## src/rtl/mdu_pkg.sv

```systemverilog
// Shared encodings for the multiply/divide unit: op codes, FSM states and op-class helpers.
package mdu_pkg;

  localparam int unsigned OP_W = 3;

  localparam logic [OP_W-1:0] MDU_MULTU = 3'b000;
  localparam logic [OP_W-1:0] MDU_MULT  = 3'b001;
  localparam logic [OP_W-1:0] MDU_DIVU  = 3'b010;
  localparam logic [OP_W-1:0] MDU_DIV   = 3'b011;
  localparam logic [OP_W-1:0] MDU_MTHI  = 3'b100;
  localparam logic [OP_W-1:0] MDU_MTLO  = 3'b101;

  typedef enum logic [1:0] {
    S_IDLE = 2'd0,
    S_MUL  = 2'd1,
    S_DIV  = 2'd2,
    S_FIX  = 2'd3
  } mdu_state_e;

  function automatic logic op_is_mul(input logic [OP_W-1:0] op);
    return (op[2:1] == 2'b00);
  endfunction

  function automatic logic op_is_div(input logic [OP_W-1:0] op);
    return (op[2:1] == 2'b01);
  endfunction

endpackage

```

## src/rtl/mdu_div_iter.sv

```systemverilog
// Radix-2 restoring divider on operand magnitudes; one quotient bit per step.
module mdu_div_iter
  import mdu_pkg::*;
#(
  parameter int unsigned WIDTH = 32
) (
  input  logic             clk,
  input  logic             rst_n,
  input  logic             load,
  input  logic             step,
  input  logic             is_signed,
  input  logic [WIDTH-1:0] a,
  input  logic [WIDTH-1:0] b,
  output logic [WIDTH-1:0] quot,
  output logic [WIDTH-1:0] rem
);

  logic [WIDTH-1:0] quot_q;
  logic [WIDTH-1:0] rem_q;
  logic [WIDTH-1:0] dvs_q;
  logic [WIDTH-1:0] mag_a;
  logic [WIDTH-1:0] mag_b;
  logic [WIDTH:0]   rem_sh;
  logic [WIDTH:0]   diff;

  // Magnitudes; the most-negative value maps onto itself, which is its correct unsigned magnitude
  always_comb begin
    mag_a = (is_signed && a[WIDTH-1]) ? (~a + WIDTH'(1)) : a;
    mag_b = (is_signed && b[WIDTH-1]) ? (~b + WIDTH'(1)) : b;
  end

  always_comb begin
    rem_sh = {rem_q, quot_q[WIDTH-1]};
    diff   = rem_sh - {1'b0, dvs_q};
  end

  always_ff @(posedge clk or negedge rst_n) begin
    if (!rst_n) begin
      quot_q <= '0;
      rem_q  <= '0;
      dvs_q  <= '0;
    end else if (load) begin
      quot_q <= mag_a;
      rem_q  <= '0;
      dvs_q  <= mag_b;
    end else if (step) begin
      if (!diff[WIDTH]) begin
        rem_q  <= diff[WIDTH-1:0];
        quot_q <= {quot_q[WIDTH-2:0], 1'b1};
      end else begin
        rem_q  <= rem_sh[WIDTH-1:0];
        quot_q <= {quot_q[WIDTH-2:0], 1'b0};
      end
    end
  end

  assign quot = quot_q;
  assign rem  = rem_q;

endmodule

```

## src/rtl/mdu.sv

```systemverilog
// Multi-cycle MULT/MULTU/DIV/DIVU unit with private HI/LO, MTHI/MTLO writes and flush cancel.
module mdu
  import mdu_pkg::*;
#(
  parameter int unsigned WIDTH   = 32,
  parameter int unsigned MUL_LAT = 5
) (
  input  logic             clk,
  input  logic             rst_n,
  input  logic             start,
  input  logic [2:0]       op,
  input  logic [WIDTH-1:0] a,
  input  logic [WIDTH-1:0] b,
  input  logic             cancel,
  output logic             busy,
  output logic             done,
  output logic [WIDTH-1:0] hi,
  output logic [WIDTH-1:0] lo
);

  localparam int unsigned CNT_MAX = (MUL_LAT > WIDTH) ? MUL_LAT : WIDTH;
  localparam int unsigned CNT_W   = $clog2(CNT_MAX + 1);

  mdu_state_e       state, state_d;
  logic [CNT_W-1:0] cnt, cnt_d;
  logic [WIDTH-1:0] a_q, b_q;
  logic             sgn_q;
  logic [WIDTH-1:0] hi_d, lo_d;
  logic             done_d, busy_d;
  logic             accept;
  logic [2*WIDTH-1:0] ext_a, ext_b, prod;
  logic [WIDTH-1:0] quot, rem;
  logic [WIDTH-1:0] quo_fix, rem_fix;
  logic             q_neg, r_neg;

  assign accept = start && (state == S_IDLE) && !cancel;

  // Operands captured at acceptance feed both the multiplier and the sign fix-up
  always_ff @(posedge clk or negedge rst_n) begin
    if (!rst_n) begin
      a_q   <= '0;
      b_q   <= '0;
      sgn_q <= 1'b0;
    end else if (accept) begin
      a_q   <= a;
      b_q   <= b;
      sgn_q <= op[0];
    end
  end

  // Low 2W bits of the product of sign/zero-extended operands give the exact result
  always_comb begin
    ext_a = sgn_q ? {{WIDTH{a_q[WIDTH-1]}}, a_q} : {{WIDTH{1'b0}}, a_q};
    ext_b = sgn_q ? {{WIDTH{b_q[WIDTH-1]}}, b_q} : {{WIDTH{1'b0}}, b_q};
    prod  = ext_a * ext_b;
  end

  mdu_div_iter #(.WIDTH(WIDTH)) u_div (
    .clk       (clk),
    .rst_n     (rst_n),
    .load      (accept && op_is_div(op)),
    .step      (state == S_DIV),
    .is_signed (op[0]),
    .a         (a),
    .b         (b),
    .quot      (quot),
    .rem       (rem)
  );

  // Most-negative / -1 needs no special case: negating the magnitude wraps back to itself
  always_comb begin
    q_neg   = sgn_q && (a_q[WIDTH-1] ^ b_q[WIDTH-1]);
    r_neg   = sgn_q && a_q[WIDTH-1];
    quo_fix = q_neg ? (~quot + WIDTH'(1)) : quot;
    rem_fix = r_neg ? (~rem + WIDTH'(1)) : rem;
    if (b_q == '0) begin
      quo_fix = '1;
      rem_fix = a_q;
    end
  end

  always_ff @(posedge clk or negedge rst_n) begin
    if (!rst_n) state <= S_IDLE;
    else        state <= state_d;
  end

  always_comb begin
    state_d = state;
    if (cancel) begin
      state_d = S_IDLE;
    end else begin
      case (state)
        S_IDLE: begin
          if (accept && op_is_mul(op))      state_d = S_MUL;
          else if (accept && op_is_div(op)) state_d = S_DIV;
        end
        S_MUL:   if (cnt == CNT_W'(MUL_LAT)) state_d = S_IDLE;
        S_DIV:   if (cnt == CNT_W'(WIDTH))   state_d = S_FIX;
        S_FIX:   state_d = S_IDLE;
        default: state_d = S_IDLE;
      endcase
    end
  end

  always_comb begin
    hi_d   = hi;
    lo_d   = lo;
    done_d = 1'b0;
    busy_d = (state_d != S_IDLE);
    cnt_d  = cnt;
    if (cancel) begin
      cnt_d = '0;
    end else begin
      case (state)
        S_IDLE: begin
          if (accept) begin
            if (op == MDU_MTHI) hi_d = a;
            if (op == MDU_MTLO) lo_d = a;
            if (op_is_mul(op) || op_is_div(op)) cnt_d = CNT_W'(1);
          end
        end
        S_MUL: begin
          if (cnt == CNT_W'(MUL_LAT)) begin
            {hi_d, lo_d} = prod;
            done_d       = 1'b1;
            cnt_d        = '0;
          end else begin
            cnt_d = cnt + CNT_W'(1);
          end
        end
        S_DIV: begin
          if (cnt == CNT_W'(WIDTH)) cnt_d = '0;
          else                      cnt_d = cnt + CNT_W'(1);
        end
        S_FIX: begin
          hi_d   = rem_fix;
          lo_d   = quo_fix;
          done_d = 1'b1;
        end
        default: cnt_d = '0;
      endcase
    end
  end

  always_ff @(posedge clk or negedge rst_n) begin
    if (!rst_n) begin
      cnt  <= '0;
      hi   <= '0;
      lo   <= '0;
      done <= 1'b0;
      busy <= 1'b0;
    end else begin
      cnt  <= cnt_d;
      hi   <= hi_d;
      lo   <= lo_d;
      done <= done_d;
      busy <= busy_d;
    end
  end

endmodule

```

## config.mk

```make
export PLATFORM = asap7
export DESIGN_NAME = mdu
export DESIGN_NICKNAME = d
export VERILOG_FILES = /design/src/rtl/mdu_pkg.sv /design/src/rtl/mdu_div_iter.sv /design/src/rtl/mdu.sv
export SDC_FILE = /design/constraint.sdc
export NUM_CORES = 2
export LEC_CHECK = 0
export ABC_CLOCK_PERIOD_IN_PS = 1410
export BUFFER_PORTS_ARGS = -buffer_cell BUFx2_ASAP7_75t_R
export CAP_MARGIN = 0
export CORE_MARGIN = 2.5
export CORE_UTILIZATION = 60
export CORNER = BC
export DETAILED_ROUTE_END_ITERATION = 6
export PLACE_DENSITY = 0.76
export SETUP_SLACK_MARGIN = 50.0
export SYNTH_ARGS = -nofsm -noshare
export SYNTH_HDL_FRONTEND = slang
export SYNTH_SLANG_ARGS = --single-unit
```

## constraint.sdc

```tcl
# times in ps, capacitances in fF
create_clock -name clk -period 1410 [get_ports clk]
set_input_delay 282 -clock clk [delete_from_list [all_inputs] [get_ports clk]]
set_output_delay 282 -clock clk [all_outputs]
set_load 5 [all_outputs]
```

* Word level (Yosys, flattened, before mapping)
Cells that the tools add are included.
Operators by class: add/sub/neg operators 6, reductions and logical operators 20, eq/ne operators 14, bitwise gates (word level) 6, mux-type cells 37, multipliers 1
Operators by type and width (count):
- $mux W32 | 17
- $pmux W32 S3 | 2
- $add A32 B1 Y32 const B | 4
- $mux W64 | 2
- $not A32 Y32 | 4
- $mul A64 B64 Y64 | 1
- $sub A33 B32 Y33 | 1
- $logic_not A32 Y1 | 1
- $mux W6 | 5
- $pmux W6 S3 | 1
- $mux W2 | 5
- $reduce_and A5 Y1 | 2
- $logic_and A1 B1 Y1 | 8
- $pmux W2 S4 | 1
- $add A6 B1 Y6 const B | 1
- $eq A3 B3 Y1 const B | 2
- $eq A6 B3 Y1 const B | 1
- $eq A6 B6 Y1 const B | 1
- $eq A2 B1 Y1 const B | 2
- $eq A2 B2 Y1 const B | 2
- $logic_not A2 Y1 | 2
- $ne A2 B1 Y1 const B | 2
- $ne A2 B2 Y1 const B | 2
- $reduce_bool A2 Y1 | 2
- other kinds (11) | 13
Storage, ports and cells: bits in registers 235, bits of input ports 71

* Depth between registers and ports, before layout
depth in word-level cells 9, depth in mapped cells 39

* By module
A second synthesis with hierarchy kept.
Second synthesis, totals: cell total of the unflattened synthesis 8280, area, all modules 921.602 um2
Modules (own cells, without submodules):
- mdu | cells an instance 7323, instances 1, seq. area each 52.692 um2, area an instance 797.176 um2
- mdu_div_iter | cells an instance 957, instances 1, seq. area each 36.392 um2, area an instance 124.426 um2

* Worst setup path after synthesis
Ideal clock, no wire load.
path type reg2reg, start point register sgn_q, end point register hi[30], path slack 381.6 ps, required time 1395.1 ps, stages on the path, launching flop included 37, arrival 1013.5 ps, path through DFFASRHQNx1 BUFx2 OR2x2 BUFx2 BUFx2 BUFx2 NOR2x1 FAx1 INVx1 FAx1 BUFx2 XNOR2x2 FAx1 BUFx2 INVx1 FAx1 FAx1 INVx1 FAx1 INVx1 FAx1 INVx1 FAx1 INVx1 FAx1 OR2x2 MAJx2 MAJx2 MAJx2 OA21x2 MAJx2 MAJx2 AND3x1 AO21x1 AO21x1 XNOR2x2 AO32x1
On the way: longest elaborated chain between the ends 4, elaborated cells between the ends (all ways) 8
RTL lines:
- from (decl) | line mdu.sv:27 | logic sgn_q;
- from (signal assigned) | line mdu.sv:47 | sgn_q <= op[0];
- $mux W64, or another cell as far along | line mdu.sv:53 | ext_a = sgn_q ? {{WIDTH{a_q[WIDTH-1]}}, a_q} : {{WIDTH{1'b0}}, a_q};
- $mul A64 B64 Y64 / $mux W32 (equally long branches) | line mdu.sv:55, mdu.sv:75
- $mux W32 (on tied branches) | line mdu.sv:123, mdu.sv:76
- $pmux W32 S3 * | line mdu.sv:114 | case (state)
- to (signal assigned) | line mdu.sv:154 | hi <= hi_d;
- to (decl) | line mdu.sv:17 | output logic [WIDTH-1:0] hi,
Every way passes the cells marked *; elsewhere a longest branch is shown, timed or not. The select of a mux whose other input is x is not followed. A chain may end at the register's enable or synchronous reset.

* Final worst setup path
start point register sgn_q, end point register hi[31]
Same word-level chain as after synthesis.

==> run_results.csv <==
group,metric,value,unit
floorplanning,io-pin-count,137,
cts,cts_made_buffers,15,
cts,cts_resized,0,
global_routing,grt_pass1_vias,61887,
route,drtAntennaViolNets,0,
worst_setup_path,worst-path-buf-inv,1,
synth,syn_avg_cell_area,0.112,um^2
layout,diodes,0,
route,wirelength,24.1,mm
placement,dpl.cell_count,8448,
placement,gp_congestion,0.670,
timing,slew-limit-headroom,6.98,%
run_status,status,"finished, final reports clean",
cts,cts_setup_buffers,0,
synth,yosysUniqueCellTypes,39,
timing,hold_violations,0,
timing,post-route-min-period,1262,ps
timing,timing.fmax,792,MHz
route,wl_per_cell,2.85,um
worst_setup_path,end_kind,"flip-flop",
worst_setup_path,worst_path_dominant_cell_family,"adder cells",
cts,clockRootBuffer,"BUFx8",
cts,clk_pin_slew,15,ps
timing,timing.hold.ws,39.8,ps
synth,synth_warnings,1,
layout,fin_area,914,um^2
timing,tightest_slew,298,ps
floorplanning,fp.dieH,43.8,um
worst_setup_path,crit_arrival,1317,ps
synth,ys_ff_latch,235,
synth,seq_area_frac_synth,9.87,%
synth,synth_area,902,um^2
route,drtPass1Iterations,5,
worst_setup_path,worst-setup-path-type,"reg2reg",
timing,min_period_over_period,89.5,%
route,drc_errors,0,
layout,num-nets-final,9409,
global_routing,grt.overflow.total,0,
floorplanning,initial_core_util,60.8,%
cts,clk_path_buf_depth,3,
worst_setup_path,startpoint_type,"flip-flop",
floorplanning,rows,142,
layout,drive_above_1_share,24.2,%
placement,place_area,908,um^2
timing,finalSetupTns,0,ps
placement,portBuffers,136,
worst_setup_path,slowest_delay,152,ps
cts,cts_tree,"done",
global_routing,grt_pass1_wl,36.2,mm
worst_setup_path,critical_path_required,1465,ps
timing,grt_setup_unrepaired,"false",
global_routing,track_usage,15.2,%
route,drtIter0Drc,1590,
worst_setup_path,cp_num_cells,27,
run,maxCapViolCount,0,
timing,setup_viol,0,
synth,syn_inst,8086,
worst_setup_path,r2r_cells,27,
placement,dp_hpwl,19.2,mm
global_routing,grt_max_degree,104,
route,vias_per_cell,7.71,
cts,cts_sinks,235,
worst_hold_path,worst_hold_path.num_cells,1,
cts,cts_max_level,1,
worst_setup_path,path_max_fanout,50,
worst_setup_path,worst_path_most_repeated_cell,"XNOR2x2",
floorplanning,dieArea,1920,um^2
cts,clock_latency,73,ps
timing,clock_skew,10.2,ps
layout,final_cells,8474,
route,vias,65308,
floorplanning,fp.coreArea,1480,um^2
worst_setup_path,cp_slowest_cell,"FAx1",
floorplanning,dieWidth,43.8,um
layout,area_growth,1.34,%
timing,slew_violations,0,
layout,n_fill_cell,7900,
worst_hold_path,min_path_type,"reg2reg",
cts,ctsHoldBuffers,0,
-- per-stage QoR --
stage                     utilization, %  setup slack [ps]
after global placement              61.2               177
after global routing                61.6               119
after CTS                           61.6               155
after detailed placement            61.2               158
after floorplan                        -               382
final                               61.6               148
-- registers in the layout, indices dropped and copies added (netlist names) --
register / flops
a_q: 32
b_q: 32
busy: 1
cnt: 6
done: 1
hi: 32
lo: 32
sgn_q: 1
state: 2
u_div.dvs_q: 32
u_div.quot: 32
u_div.rem: 32
-- synthesized netlist by cell type --
cell	n	area share [%]
NOR2x1	1104	11
AOI221x1	5	0.11
OR4x1	17	0.19
AO31x2	3	0.078
AOI21x1	30	0.39
BUFx2	447	3.6
MAJx2	195	2.8
AOI211x1	1	0.019
AO211x2	5	0.13
AO222x2	13	0.25
OR5x1	12	0.16
NAND2x1	181	1.8
AO221x1	48	0.78
OA222x2	1	0.019
OA22x2	20	0.32
AO33x2	1	0.016
OR2x2	227	2.2
TIEHIx1	1	0.0048
AND2x2	176	1.7
NAND3x1	4	0.071
OA21x2	230	2.6
FAx1	1229	28
AO21x1	261	2.5
NOR3x1	5	0.089
AO32x1	42	0.54
INVx1	2282	11
AOI22x1	12	0.19
OA211x2	35	0.45
OAI21x1	85	1.1
AND3x1	96	0.93
AND5x1	9	0.12
OA31x2	8	0.19
AO22x1	19	0.28
OR3x1	179	1.7
DFFASRHQNx1	235	9.9
OAI22x1	29	0.47
AND4x1	36	0.41
XNOR2x2	542	9.6
XOR2x2	261	4.6
-- metal layers --
layer / global-route usage [%] / wire, um / vias up
M3: 32.3 / 12300 / 6447
M2: 32.0 / 6220 / 37498
M6: 0 / 24 / 5
M4: 7.78 / 5030 / 562
M5: 1.99 / 569 / 33
M1: - / - / 20763
M7: 0 / 5 / -
-- layout make-up --
class / count / area (um^2) / share of cell area (%)
clock buffers: 18 / 4.86 / 0.531
well taps: 356 / 10.4 / 1.14
inverters: 2282 / 99.8 / 10.9
multi-input cells: 5121 / 681 / 74.5
flip-flops and latches: 235 / 89.1 / 9.74
tie cells: 235 / 10.3 / 1.12
clock inverters: 8 / 0.991 / 0.108
repair buffers: 219 / 18.0 / 1.97
-- cell usage in the layout, fill, tap and decap left out, types with 195 or more instances in the layout --
cell	instances
AO21x1	261
DFFASRHQNx1	235
FAx1	1229
INVx1	2282
MAJx2	195
NOR2x1	1104
OA21x2	230
OR2x2	227
TIEHIx1	235
XNOR2x2	542
XOR2x2	261
-- logic make-up (layout without fill, tap and decap cells) --
kind of cell,Yosys count,count (layout),share of synthesized area [%]
other,1,235,0.00485
buffers and inverters,2729,2527,14.7
and+or+nand+nor,2046,2046,20.1
DFF,235,235,9.87
xor gates and xnor gates,803,803,14.3
adders and majority gates,1424,1424,30.6
AOI/OAI and AO/OA,848,848,10.5
-- final timing paths --
path / from / endpoint / slack [ps]
setup / recovery: sgn_q$_DFFE_PN0P_ / hi[31]$_DFFE_PN0P_ / 148
hold / removal: hi[15]$_DFFE_PN0P_ / hi[15]$_DFFE_PN0P_ / 40
setup reg to reg: sgn_q$_DFFE_PN0P_ / hi[31]$_DFFE_PN0P_ / 148
hold reg to reg: hi[15]$_DFFE_PN0P_ / hi[15]$_DFFE_PN0P_ / 40
max in group asynchronous: rst_n / b_q[1]$_DFFE_PN0P_ / 1014
min in group asynchronous: rst_n / u_div.quot[24]$_DFFE_PN0P_ / 210
Power is left out: the tool's default activity adds up to more than one toggle a clock period on the data nets, which glitch-free logic cannot reach.
